## config.mk

```make
export PLATFORM = asap7
export DESIGN_NAME = acp_mm2s_engine
export DESIGN_NICKNAME = d
export VERILOG_FILES = /design/src/rtl/acp_mm2s_pkg.sv /design/src/rtl/acp_burst_calc.sv /design/src/rtl/acp_mm2s_engine.sv
export SDC_FILE = /design/constraint.sdc
export NUM_CORES = 1
export LEC_CHECK = 0
export ABC_AREA = 0
export BUFFER_PORTS_ARGS = -buffer_cell BUFx2_ASAP7_75t_R
export CAP_MARGIN = 20
export CORE_ASPECT_RATIO = 1.25
export CORE_UTILIZATION = 49
export CORNER = TC
export DETAILED_ROUTE_END_ITERATION = 10
export GPL_TIMING_DRIVEN = 1
export PLACE_DENSITY = 0.77
export REMOVE_ABC_BUFFERS = 1
export SYNTH_ARGS = -nofsm -noshare
export SYNTH_HDL_FRONTEND = slang
export SYNTH_HIERARCHICAL = 1
export SYNTH_MINIMUM_KEEP_SIZE = 0
export SYNTH_SLANG_ARGS = --single-unit
```

## constraint.sdc

```tcl
# times in ps, capacitances in fF
create_clock -name clk -period 590 [get_ports clk]
set_clock_uncertainty 10 [all_clocks]
set_input_delay 118 -clock clk [delete_from_list [all_inputs] [get_ports clk]]
set_output_delay 118 -clock clk [all_outputs]
set_load 1 [all_outputs]
```

## src/rtl/acp_mm2s_pkg.sv

```systemverilog
// Shared definitions for the ACP MM2S datamover engine: command/status field
// offsets, AXI read response codes and FSM state encodings.
package acp_mm2s_pkg;

    localparam int CMD_BTT_LSB   = 0;
    localparam int CMD_BTT_W     = 23;
    localparam int CMD_TYPE_BIT  = 23;
    localparam int CMD_EOF_BIT   = 30;
    localparam int CMD_SADDR_LSB = 32;
    localparam int CMD_TAG_LSB   = 64;
    localparam int CMD_TAG_W     = 4;

    localparam int STS_TAG_LSB    = 0;
    localparam int STS_INTERR_BIT = 4;
    localparam int STS_DECERR_BIT = 5;
    localparam int STS_SLVERR_BIT = 6;
    localparam int STS_OKAY_BIT   = 7;

    localparam logic [1:0] RRESP_OKAY   = 2'b00;
    localparam logic [1:0] RRESP_EXOKAY = 2'b01;
    localparam logic [1:0] RRESP_SLVERR = 2'b10;
    localparam logic [1:0] RRESP_DECERR = 2'b11;

    // Enumerated FSM states kept as plain constants for legacy tools.
    localparam logic [2:0] ST_IDLE = 3'd0;
    localparam logic [2:0] ST_CALC = 3'd1;
    localparam logic [2:0] ST_ADDR = 3'd2;
    localparam logic [2:0] ST_DATA = 3'd3;
    localparam logic [2:0] ST_STS  = 3'd4;

    // ceil((2^23-1)/8) needs 21 bits.
    localparam int BEATS_W = 21;

    function automatic logic [7:0] sts_pack(input logic [CMD_TAG_W-1:0] tag,
                                            input logic interr,
                                            input logic decerr,
                                            input logic slverr);
        logic [7:0] s;
        s = 8'h00;
        s[STS_TAG_LSB +: CMD_TAG_W] = tag;
        s[STS_INTERR_BIT] = interr;
        s[STS_DECERR_BIT] = decerr;
        s[STS_SLVERR_BIT] = slverr;
        s[STS_OKAY_BIT]   = ~(interr | decerr | slverr);
        return s;
    endfunction

endpackage

```

## src/rtl/acp_burst_calc.sv

```systemverilog
// Burst length for the next AR: the smallest of the burst cap, the beats still
// owed to the command, and the beats left before the next 4 KB boundary.
module acp_burst_calc
    import acp_mm2s_pkg::*;
#(
    parameter int C_MAX_BURST = 16
) (
    input  logic [BEATS_W-1:0] remaining,
    input  logic [8:0]         addr_beat,
    output logic [4:0]         len
);

    logic [9:0] page_beats;

    always_comb begin
        page_beats = 10'd512 - {1'b0, addr_beat};
        len = (remaining < BEATS_W'(C_MAX_BURST)) ? remaining[4:0] : 5'(C_MAX_BURST);
        if (page_beats < 10'(len)) begin
            len = page_beats[4:0];
        end
    end

endmodule

```

## src/rtl/acp_mm2s_engine.sv

```systemverilog
// Command-driven MM2S engine: datamover commands in, ACP AXI3 reads, 64-bit stream
// and 8-bit status out. Define ACP_MM2S_PARTIAL_EN to allow BTT not a multiple of 8.
module acp_mm2s_engine
    import acp_mm2s_pkg::*;
#(
    parameter int         C_M_AXI_ADDR_WIDTH = 32,
    parameter int         C_M_AXI_DATA_WIDTH = 64,
    parameter int         C_MAX_BURST        = 16,
    parameter logic [2:0] C_PROT             = 3'b010,
    parameter logic [3:0] C_CACHE            = 4'b0011
) (
    input  logic                          clk,
    input  logic                          rst,
    input  logic [71:0]                   S_AXIS_CMD_TDATA,
    input  logic                          S_AXIS_CMD_TVALID,
    output logic                          S_AXIS_CMD_TREADY,
    output logic [7:0]                    M_AXIS_STS_TDATA,
    output logic                          M_AXIS_STS_TVALID,
    input  logic                          M_AXIS_STS_TREADY,
    output logic [C_M_AXI_ADDR_WIDTH-1:0] M_AXI_ARADDR,
    output logic [7:0]                    M_AXI_ARLEN,
    output logic [2:0]                    M_AXI_ARSIZE,
    output logic [1:0]                    M_AXI_ARBURST,
    output logic [2:0]                    M_AXI_ARPROT,
    output logic [3:0]                    M_AXI_ARCACHE,
    output logic                          M_AXI_ARVALID,
    input  logic                          M_AXI_ARREADY,
    input  logic [C_M_AXI_DATA_WIDTH-1:0] M_AXI_RDATA,
    input  logic [1:0]                    M_AXI_RRESP,
    input  logic                          M_AXI_RLAST,
    input  logic                          M_AXI_RVALID,
    output logic                          M_AXI_RREADY,
    output logic [C_M_AXI_DATA_WIDTH-1:0] M_AXIS_TDATA,
    output logic [7:0]                    M_AXIS_TKEEP,
    output logic                          M_AXIS_TLAST,
    output logic                          M_AXIS_TVALID,
    input  logic                          M_AXIS_TREADY
);

    logic [2:0]                    state, state_nxt;
    logic                          cmd_ready_q;
    logic [C_M_AXI_ADDR_WIDTH-1:0] addr_q, araddr_q;
    logic [BEATS_W-1:0]            rem_q, cmd_beats;
    logic [CMD_TAG_W-1:0]          tag_q;
    logic                          eof_q, bad_q, interr_q, slverr_q, decerr_q;
    logic [4:0]                    len_q, len_calc;
    logic [7:0]                    arlen_q;
    logic [CMD_BTT_W-1:0]          cmd_btt;
    logic [C_M_AXI_ADDR_WIDTH-1:0] cmd_saddr;
    logic                          cmd_bad, cmd_fire, r_fire, last_beat;
    logic                          unused_cmd;
`ifdef ACP_MM2S_PARTIAL_EN
    logic [2:0]                    btt_lo_q;
`endif

    assign cmd_btt    = S_AXIS_CMD_TDATA[CMD_BTT_LSB +: CMD_BTT_W];
    assign cmd_saddr  = S_AXIS_CMD_TDATA[CMD_SADDR_LSB +: C_M_AXI_ADDR_WIDTH];
    assign cmd_beats  = BEATS_W'((24'(cmd_btt) + 24'd7) >> 3);
    assign unused_cmd = ^{S_AXIS_CMD_TDATA[71:68], S_AXIS_CMD_TDATA[31], S_AXIS_CMD_TDATA[29:23]};

    always_comb begin
        cmd_bad = (cmd_btt == '0) || (cmd_saddr[2:0] != 3'b000);
`ifdef ACP_MM2S_PARTIAL_EN
        cmd_bad = cmd_bad;
`else
        cmd_bad = cmd_bad || (cmd_btt[2:0] != 3'b000);
`endif
    end

    // Handshakes: a transfer happens on a rising edge where VALID and READY are both 1.
    assign cmd_fire  = S_AXIS_CMD_TVALID && cmd_ready_q;
    assign r_fire    = (state == ST_DATA) && M_AXI_RVALID && M_AXIS_TREADY;
    assign last_beat = (rem_q == BEATS_W'(1));

    acp_burst_calc #(.C_MAX_BURST(C_MAX_BURST)) u_burst_calc (
        .remaining (rem_q),
        .addr_beat (addr_q[11:3]),
        .len       (len_calc)
    );

    always_comb begin
        state_nxt = state;
        case (state)
            ST_IDLE: if (cmd_fire) state_nxt = ST_CALC;
            ST_CALC: state_nxt = bad_q ? ST_STS : ST_ADDR;
            ST_ADDR: if (M_AXI_ARREADY) state_nxt = ST_DATA;
            ST_DATA: if (r_fire && M_AXI_RLAST) state_nxt = last_beat ? ST_STS : ST_CALC;
            ST_STS:  if (M_AXIS_STS_TREADY) state_nxt = ST_IDLE;
            default: state_nxt = ST_IDLE;
        endcase
    end

    always_ff @(posedge clk or posedge rst) begin
        if (rst) begin
            state       <= ST_IDLE;
            cmd_ready_q <= 1'b0;
            addr_q      <= '0;
            araddr_q    <= '0;
            arlen_q     <= 8'd0;
            rem_q       <= '0;
            len_q       <= 5'd0;
            tag_q       <= '0;
            eof_q       <= 1'b0;
            bad_q       <= 1'b0;
            interr_q    <= 1'b0;
            slverr_q    <= 1'b0;
            decerr_q    <= 1'b0;
`ifdef ACP_MM2S_PARTIAL_EN
            btt_lo_q    <= 3'd0;
`endif
        end else begin
            state       <= state_nxt;
            cmd_ready_q <= (state_nxt == ST_IDLE);
            case (state)
                ST_IDLE: if (cmd_fire) begin
                    addr_q   <= cmd_saddr;
                    rem_q    <= cmd_beats;
                    tag_q    <= S_AXIS_CMD_TDATA[CMD_TAG_LSB +: CMD_TAG_W];
                    eof_q    <= S_AXIS_CMD_TDATA[CMD_EOF_BIT];
                    bad_q    <= cmd_bad;
`ifdef ACP_MM2S_PARTIAL_EN
                    btt_lo_q <= cmd_btt[2:0];
`endif
                end
                ST_CALC: if (bad_q) begin
                    interr_q <= 1'b1;
                end else begin
                    len_q    <= len_calc;
                    araddr_q <= addr_q;
                    arlen_q  <= {3'b000, len_calc} - 8'd1;
                end
                ST_DATA: if (r_fire) begin
                    rem_q <= rem_q - BEATS_W'(1);
                    if (M_AXI_RRESP == RRESP_SLVERR) slverr_q <= 1'b1;
                    if (M_AXI_RRESP == RRESP_DECERR) decerr_q <= 1'b1;
                    if (M_AXI_RLAST) addr_q <= addr_q + (C_M_AXI_ADDR_WIDTH'(len_q) << 3);
                end
                ST_STS: if (M_AXIS_STS_TREADY) begin
                    interr_q <= 1'b0;
                    slverr_q <= 1'b0;
                    decerr_q <= 1'b0;
                end
                default: ;
            endcase
        end
    end

    assign S_AXIS_CMD_TREADY = cmd_ready_q;
    assign M_AXIS_STS_TVALID = (state == ST_STS);
    assign M_AXIS_STS_TDATA  = (state == ST_STS) ? sts_pack(tag_q, interr_q, decerr_q, slverr_q) : 8'h00;

    assign M_AXI_ARADDR  = araddr_q;
    assign M_AXI_ARLEN   = arlen_q;
    assign M_AXI_ARSIZE  = 3'd3;
    assign M_AXI_ARBURST = 2'b01;
    assign M_AXI_ARPROT  = C_PROT;
    assign M_AXI_ARCACHE = C_CACHE;
    assign M_AXI_ARVALID = (state == ST_ADDR);

    // R passes straight to the stream so backpressure reaches RREADY in the same cycle.
    assign M_AXI_RREADY  = (state == ST_DATA) && M_AXIS_TREADY;
    assign M_AXIS_TVALID = (state == ST_DATA) && M_AXI_RVALID;
    assign M_AXIS_TDATA  = M_AXI_RDATA;
    assign M_AXIS_TLAST  = (state == ST_DATA) && eof_q && last_beat;
`ifdef ACP_MM2S_PARTIAL_EN
    assign M_AXIS_TKEEP  = ((state == ST_DATA) && last_beat && (btt_lo_q != 3'd0)) ?
                           8'((9'd1 << btt_lo_q) - 9'd1) : 8'hFF;
`else
    assign M_AXIS_TKEEP  = 8'hFF;
`endif

endmodule

```

==> flow_summary.yaml, run 1 <==
global_routing:
  grt_overflow: 0
  grt_max_degree: 77
  grt_pass1_vias: 7840
  gr-usage-all-layers_pct: 11.2
  grt_first_pass_wirelength_um: 4250
logic_synthesis:
  ys_seq_area_share_pct: 36.0
  ys_ff_latch: 109
  yosysMostFrequentCell: "BUFx2"
  yosysTopAreaCell: "DFFASRHQNx1"
  synth_flop_cell: "DFFASRHQNx1"
  synth_xor_area_share_pct: 2.93
  synthTopCellsByArea: "DFFASRHQNx1 (36%), BUFx2 (8.8%), OA21x2 (6.8%), NAND2x1 (5.2%), INVx1 (4.4%)"
  syn_inst: 914
  synth-compound-area-share_pct: 23.2
  syn_area_per_cell_sq_um: 0.126
  yosysUniqueCellTypes: 47
  synth_area_sq_um: 115
  yosys.area_share.simple_pct: 23.2
  synthAdderAreaFrac_pct: 0.635
  synthArstFlopShare_pct: 100
  synth_warnings: 33
  synth_common_cells: "BUFx2 (139), INVx1 (115), DFFASRHQNx1 (109)"
  synth_comb_area_leader: "compound AO/OA/AOI/OAI gates"
  synth_top_cell_area_share_pct: 36.0
floorplan:
  die_h_um: 19.1
  die_w_um: 15.7
  floorplan.core_area_sq_um: 232
  pin_count: 284
  initial_core_util_pct: 49.4
  rows: 63
  dieArea_sq_um: 300
clock_network:
  ctsResizeCount: 0
  cts_tree: "done"
  cts.sinks: 109
  insertion_delay_ps: 71
  clock_path_buffers: 2
  holdBufCountCts: 0
  postCtsSetupRepairBufs: 0
  cts_max_level: 3
  root_buffer: "BUFx4"
  clkTransAtPathRegs_ps: 36
  cts_buffers: 9
placement:
  dp_hpwl_um: 2120
  gp_congestion: 0.573
  port_buffers: 123
detailed_routing:
  drtPass1Iterations: 4
  dr_wl_m4_um: 433
  drt_iter0_drc: 241
  vias: 8589
  routed_via_density: 7.36
  ant_nets: 0
  wire_per_inst_um: 2.41
  wl_um: 2810
  drc: 0
  wl_m3_um: 1180
  wl_m2_um: 946
power:
  p_leak_nw: 84.6
  p_total_mw: 1.15
  power_density_nw_per_um2: 9170
  vdd_drop_max_mv: 3.35
sta:
  hold_ws_ps: 46.4
  tightest_slew_ps: 222
  setup_viol: 0
  hold_violations: 0
  max_freq_ghz: 2.05
  slew_viol_final: 0
  finalCriticalPeriod_ps: 487
  grt_setup_unrepaired: "false"
  timing.final.crit_share_pct: 82.5
  relSlewSlack_pct: 30.6
final_layout:
  areaGrowthSynthToFinish_pct: 8.80
  drive_above_1_share_pct: 30.4
  finalNetCount: 1184
  antenna_cells: 0
setup_path:
  r2r-start: "addr_q[5]"
  cp_max_fo: 8
  setup.worst_path.end_class: "primary output"
  crit_type: "flip-flop to primary output"
  arrival_ps: 359
  cp-start-kind: "flip-flop"
  critPathLaunch: "state[0]"
  cp.required_ps: 462
worst_hold_path:
  worst_hold_startpoint: "M_AXI_ARLEN[5]"
  hp-class: "flip-flop to flip-flop"
run_status:
  status: "complete, no violations"
flow_run:
  maxCapViolations: 0
[state kept, by name, summed over array words and instances (netlist names), 3 cells and up]
| register | cells |
|---|---|
| M_AXI_ARADDR | 32 |
| addr_q | 32 |
| rem_q | 21 |
| M_AXI_ARLEN | 6 |
| len_q | 5 |
| tag_q | 4 |
| state | 3 |
[layer usage]
metal	vias up	part of all wire, %	global-route usage, %
M3	571	42	19.4
M7	-	0.036	0
M2	4580	34	23.9
M1	3167	-	-
M4	163	15	6.62
M5	96	4.6	2.95
M6	12	4.4	5.05
[placed cells by master, fill, tap and decap left out, types with 14 or more instances in the layout]
cell type / netlist / layout
NOR2x1: 23 / 23
OR4x1: 18 / 18
AND3x1: 40 / 40
OAI21x1: 26 / 26
AND4x1: 23 / 23
AO21x1: 41 / 41
OR3x1: 39 / 39
OA21x2: 77 / 77
AOI21x1: 17 / 17
DFFASRHQNx1: 109 / 109
XNOR2x2: 14 / 14
TIEHIx1: 1 / 123
INVx1: 115 / 114
BUFx2: 139 / 123
AO22x1: 19 / 19
AND2x2: 22 / 22
NAND2x1: 68 / 68
[report_power, final]
part / switching, mW / internal, mW
Clock: 0.0782 / 0.0340
Sequential: 0.123 / 0.367
Combinational: 0.273 / 0.270
[stage by stage]
| step | instances | cell area (sq um) | setup TNS (ps) | setup slack (ps) | utilization (%) |
|---|---|---|---|---|---|
| 2_1_floorplan | 895 | 109 | -243 | -51.9 | - |
| 3_3_place_gp | 1151 | 123 | 0 | 122 | 52.8 |
| 3_5_place_dp | 1151 | 123 | 0 | 118 | 52.8 |
| 4_1_cts | 1166 | 124 | 0 | 107 | 53.6 |
| 5_1_grt | 1167 | 125 | 0 | 90.5 | 53.8 |
| 6_report | 1167 | 125 | 0 | 103 | 53.8 |
[critical path: stages, from the launching register on]
cell and delay [ps]:
DFFASRHQNx1 89, INVx1 36, OR3x1 65, INVx1 41, AND4x1 36, BUFx2 20
[path summary, 6_finish.rpt]
check | cells after the start | slack (ps) | to
worst max-delay path | 5 | 103 | M_AXIS_STS_TDATA[7]
worst min-delay path | 1 | 46 | M_AXI_ARLEN[5]
worst max register to register | 11 | 109 | M_AXI_ARLEN[4]
worst min register to register | 1 | 46 | M_AXI_ARLEN[5]
max in group asynchronous | 4 | 364 | rem_q[1]
min in group asynchronous | 2 | 57 | rem_q[9]
[cell type report]
cell class	count	area (sq um)
inverters	115	5.06
multi-input cells	542	57.4
clock inverters	6	0.802
tie cells	129	5.64
repair buffers	131	10.1
fillers	1284	107
well taps	126	3.67
clock buffers	9	0.919
flip-flops and latches	109	41.3
[logic make-up after synthesis]
family                     count (synthesis)
buffers and inverters                    261
adders and majority gates                  5
xor gates and xnor gates                  21
other                                      2
and+or+nand+nor                          281
DFF                                      109
AOI/OAI and AO/OA                        235
(Power assumes the default switching activity.)
==> run 2, diff against run 1 <==
- CORE_UTILIZATION: 49 -> 48
- PLACE_DENSITY: 0.77 -> 0.79
- clock period: 590 -> 420 ps (I/O delays scaled with it)
==> flow_summary.yaml, run 2 (same netlist as run 1, synthesis figures left out) <==
floorplan:
  die_h_um: 19.3
  dieArea_sq_um: 305
  initial_core_util_pct: 49.0
  rows: 63
  die_w_um: 15.8
  pin_count: 284
  floorplan.core_area_sq_um: 234
setup_path:
  cp.buffers_inverters: 1
  cp_max_fo: 5
  critPathLaunch: "rem_q[20]"
  path_cells: "INVx1, OR4x1, OR3x1, NOR2x2, AND5x2, NOR2x2, AO21x2, OR3x1, OR2x2, XNOR2x2, OA21x2"
  cp-endpoint: "M_AXI_ARLEN[4]"
  crit_cells: 11
  cp-start-kind: "flip-flop"
  r2r_setup_slack_ps: 4
  setup.worst_path.end_class: "flip-flop"
  crit_type: "flip-flop to flip-flop"
  arrival_ps: 458
  ff2ff_path_depth: 11
  timing.rr.end: "M_AXI_ARLEN[4]"
  critPathTopFamily: "simple AND/OR/NAND/NOR gates"
  cp.required_ps: 462
  r2r-start: "rem_q[20]"
  worst_path_largest_cell_delay_ps: 65
  critPathSlowestCell: "DFFASRHQNx1"
worst_hold_path:
  hp-class: "input pin to flip-flop"
clock_network:
  cts.sinks: 109
  root_buffer: "BUFx4"
  insertion_delay_ps: 70
  clkTransAtPathRegs_ps: 34
  cts_buffers: 9
  clock_path_buffers: 2
  cts_max_level: 3
  cts_tree: "done"
detailed_routing:
  dr_wl_m4_um: 482
  wl_um: 2890
  wire_per_inst_um: 2.35
  routed_via_density: 7.37
  vias: 9053
  drc: 0
  drt_iter0_drc: 217
  ant_nets: 0
  dr.max_layer_used: "M7"
  wl_m3_um: 1230
  wl_m2_um: 907
  drtPass1Iterations: 4
placement:
  port_buffers: 123
  place_ws_ps: 6.25
  placedCellCount: 1200
  gp_congestion: 0.578
  placed_area_sq_um: 127
  dp_hpwl_um: 2210
run_status:
  status: "complete, no violations"
final_layout:
  fin_area_sq_um: 130
  register_area_sq_um: 41.3
  final_common_cell: "TIEHIx1"
  postLayoutCoreUtil_pct: 55.6
  drive_above_1_share_pct: 34.5
  finalNonFillerCells: 1228
  areaGrowthSynthToFinish_pct: 13.5
  multiInputGateArea_sq_um: 57.6
  antenna_cells: 0
  mostFrequentLayoutCells: "TIEHIx1 (123), BUFx2 (122), INVx1 (113)"
  finalNetCount: 1244
  fillers: 1257
power:
  p_leak_nw: 93.6
  power_density_nw_per_um2: 13200
  p_total_mw: 1.71
  vdd_drop_max_mv: 4.88
sta:
  hold_ws_ps: 14.9
  hold_violations: 0
  slew_viol_final: 0
  grt_setup_unrepaired: "true"
  finalWorstSetupSlack_ps: 3.68
  finalCriticalPeriod_ps: 416
  relSlewSlack_pct: 48.8
  setup_tns_ps: 0
  setup_viol: 0
  timing.final.crit_share_pct: 99.1
  max_freq_ghz: 2.40
  tightest_slew_ps: 164
global_routing:
  grt_pass1_vias: 7995
  grt_max_degree: 69
  grt_first_pass_wirelength_um: 4290
  grt_overflow: 0
  gr-usage-all-layers_pct: 11.2
flow_run:
  maxCapViolations: 0
-- run 2: cell types whose count changed in the layout (fill, tap and decap cells not counted) --
cell	change
AND5x1	-1
AND5x2	+1
BUFx10	+3
BUFx2	-1
BUFx24	-1
BUFx3	+60
BUFx6f	+1
CKINVDCx6p67	-1
INVx1	-1
INVx2	+1
INVx3	-1
INVx6	+1
OR3x1	-1
OR3x2	+1
-- run 2: power by group --
part           internal, mW  switching [mW]  leakage, nW
Combinational         0.447           0.454         72.1
Clock                0.0661           0.110         2.30
Sequential            0.516           0.122         19.2
-- run 2: worst reg2reg max path, delay by kind of cell (launching register included) --
kind / cells / stage delay (ps)
buffers and inverters: 1 / 15
and+or+nand+nor: 7 / 233
xor gates and xnor gates: 1 / 29
DFF: 1 / 65
AOI/OAI and AO/OA: 2 / 48
-- run 2: layout make-up --
type                       count  share of cell area [%]
clock inverter                 5                   0.380
multi-input combinational    542                    44.2
clock buffer                  11                    1.02
sequential                   109                    31.7
tap                          126                    2.82
timing repair buffer         191                    11.6
tie                          129                    4.33
inverter                     115                    3.89
-- run 2: worst min-delay path by stage --
stage | start | endpoint | slack (ps) | cells past startpoint
global placement | M_AXI_ARLEN[5] | M_AXI_ARLEN[5] | 47 | 1
global route | M_AXIS_STS_TREADY | slverr_q | 12 | 2
floorplan | M_AXI_ARLEN[5] | M_AXI_ARLEN[5] | 45 | 1
CTS | M_AXIS_STS_TREADY | slverr_q | 13 | 2
detailed placement | M_AXI_ARLEN[5] | M_AXI_ARLEN[5] | 46 | 1
finish | M_AXIS_STS_TREADY | slverr_q | 15 | 2
-- run 2: repair_timing --
item / in CTS / in global routing
setup buffers: 6 / 6
endpoints found under the setup margin: 3 / 4
hold buffers: 0 / 0
pin swaps: 3 / 9
gates resized for setup: 3 / 1
-- run 2: routing by layer --
| layer | vias to the layer above | GRT usage, % |
|---|---|---|
| M1 | 3288 | - |
| M2 | 4832 | 23.0 |
| M3 | 656 | 19.5 |
| M4 | 175 | 7.23 |
| M5 | 82 | 2.78 |
| M6 | 20 | 5.23 |
| M7 | - | 0 |
==> run 3, diff against run 2 <==
- CELL_PAD_IN_SITES_DETAIL_PLACEMENT: default -> 0
- CELL_PAD_IN_SITES_GLOBAL_PLACEMENT: default -> 1
- CORE_UTILIZATION: 48 -> 44
- PLACE_DENSITY: 0.79 -> default
- PLACE_DENSITY_LB_ADDON: default -> 0.1
- clock period: 420 -> 520 ps (I/O delays scaled with it)
==> flow_summary.yaml, run 3 (same netlist as run 1, synthesis figures left out) <==
run_status:
  status: "complete, no violations"
final_layout:
  mostFrequentLayoutCells: "BUFx2 (127), TIEHIx1 (123), INVx1 (114)"
  fillers: 1489
  finalNetCount: 1192
  final_common_cell: "BUFx2"
  drive_above_1_share_pct: 31.0
  antenna_cells: 0
  areaGrowthSynthToFinish_pct: 9.40
detailed_routing:
  routed_via_density: 7.31
  drc: 0
  drtPass1Iterations: 4
  wl_m2_um: 1120
  drt_iter0_drc: 275
  wl_m3_um: 1230
  dr_wl_m4_um: 355
  wl_um: 2960
  ant_nets: 0
  vias: 8646
  wire_per_inst_um: 2.51
sta:
  tightest_slew_ps: 234
  relSlewSlack_pct: 26.9
  finalCriticalPeriod_ps: 469
  finalWorstSetupSlack_ps: 51.3
  setup_viol: 0
  slew_viol_final: 0
  timing.final.crit_share_pct: 90.1
  grt_setup_unrepaired: "false"
  max_freq_ghz: 2.13
  hold_violations: 0
setup_path:
  cp-start-kind: "flip-flop"
  crit_type: "flip-flop to primary output"
  cpMostUsedCell: "INVx1"
  worst_path_largest_cell_delay_ps: 86
  cp_max_fo: 8
  critPathTopFamily: "simple AND/OR/NAND/NOR gates"
  arrival_ps: 355
  setup.worst_path.end_class: "primary output"
  cp.required_ps: 406
  path_cells: "INVx1, OR3x1, INVx1, AND4x1, BUFx2"
  critPathSlowestCell: "DFFASRHQNx1"
  cp.buffers_inverters: 3
global_routing:
  gr-usage-all-layers_pct: 10.8
  grt_max_degree: 74
  grt_pass1_vias: 7675
  grt_first_pass_wirelength_um: 4400
  grt_overflow: 0
power:
  p_leak_nw: 85.6
  vdd_drop_max_mv: 2.55
  power_density_nw_per_um2: 10500
  p_total_mw: 1.32
clock_network:
  cts_tree: "done"
  postCtsSetupRepairBufs: 0
  cts_buffers: 9
  insertion_delay_ps: 69
  root_buffer: "BUFx4"
  clock_path_buffers: 2
  cts_max_level: 3
  holdBufCountCts: 0
  clkTransAtPathRegs_ps: 32
  ctsResizeCount: 0
  cts.sinks: 109
floorplan:
  rows: 66
  pin_count: 284
  die_w_um: 16.4
  dieArea_sq_um: 330
  die_h_um: 20.1
  floorplan.core_area_sq_um: 257
  initial_core_util_pct: 44.7
flow_run:
  maxCapViolations: 0
placement:
  port_buffers: 123
  place_ws_ps: 60.7
  gp_congestion: 0.562
  dp_hpwl_um: 2210
worst_hold_path:
  hp-class: "input pin to flip-flop"
## run 3: cell count changes in the layout (fill, tap and decap cells not counted), moves of 2 or more
cell | before | now
BUFx10 | 3 | 1
INVx6 | 2 | 0
BUFx8 | 0 | 2
BUFx2 | 122 | 127
BUFx3 | 66 | 13
## run 3: layout make-up
class                           instances  area, sq um  area share (%)
Timing Repair Buffer                  139         10.5            8.39
Multi-Input combinational cell        542         57.4            45.7
Inverter                              115         5.06            4.03
Sequential cell                       109         41.3            32.9
Tie cell                              129         5.64            4.49
Tap cell                              132         3.85            3.06
Clock buffer                           16         1.76            1.40
## run 3: report_power, final
group	switching [mW]	internal, mW
clock network	0.0801	0.0597
registers	0.128	0.417
logic	0.321	0.315
total	0.530	0.792
## run 3: metal layers
layer,vias up,global-route usage [%],share of wire (%)
M7,-,0,0
M6,8,4.55,4.2
M5,78,2.98,4.5
M4,184,6.11,12
M3,442,17.7,41
M2,4750,24.4,38
M1,3184,-,-
## run 3: path summary, 6_finish.rpt
check / start / end / slack (ps) / depth (start not counted)
max in group asynchronous: rst / addr_q[13] / 331 / 3
hold / removal: M_AXIS_STS_TREADY / decerr_q / 36 / 2
setup / recovery: state[0] / M_AXIS_STS_TDATA[7] / 51 / 5
setup reg to reg: rem_q[12] / M_AXI_ARLEN[4] / 57 / 11
min in group asynchronous: rst / addr_q[16] / 50 / 2
hold reg to reg: M_AXI_ARLEN[2] / M_AXI_ARLEN[2] / 47 / 1
## run 3: per-stage QoR
step           setup TNS (ps)  cell area, sq um  hold slack (ps)  cells  utilization (%)
2_1_floorplan           -2002               109             44.8    895                -
3_3_place_gp                0               124             47.5   1166             48.2
3_5_place_dp                0               124             47.3   1166             48.2
4_1_cts                     0               126             32.5   1182             48.9
5_1_grt                     0               126             29.0   1182             48.9
6_report                    0               126             35.7   1182             48.9
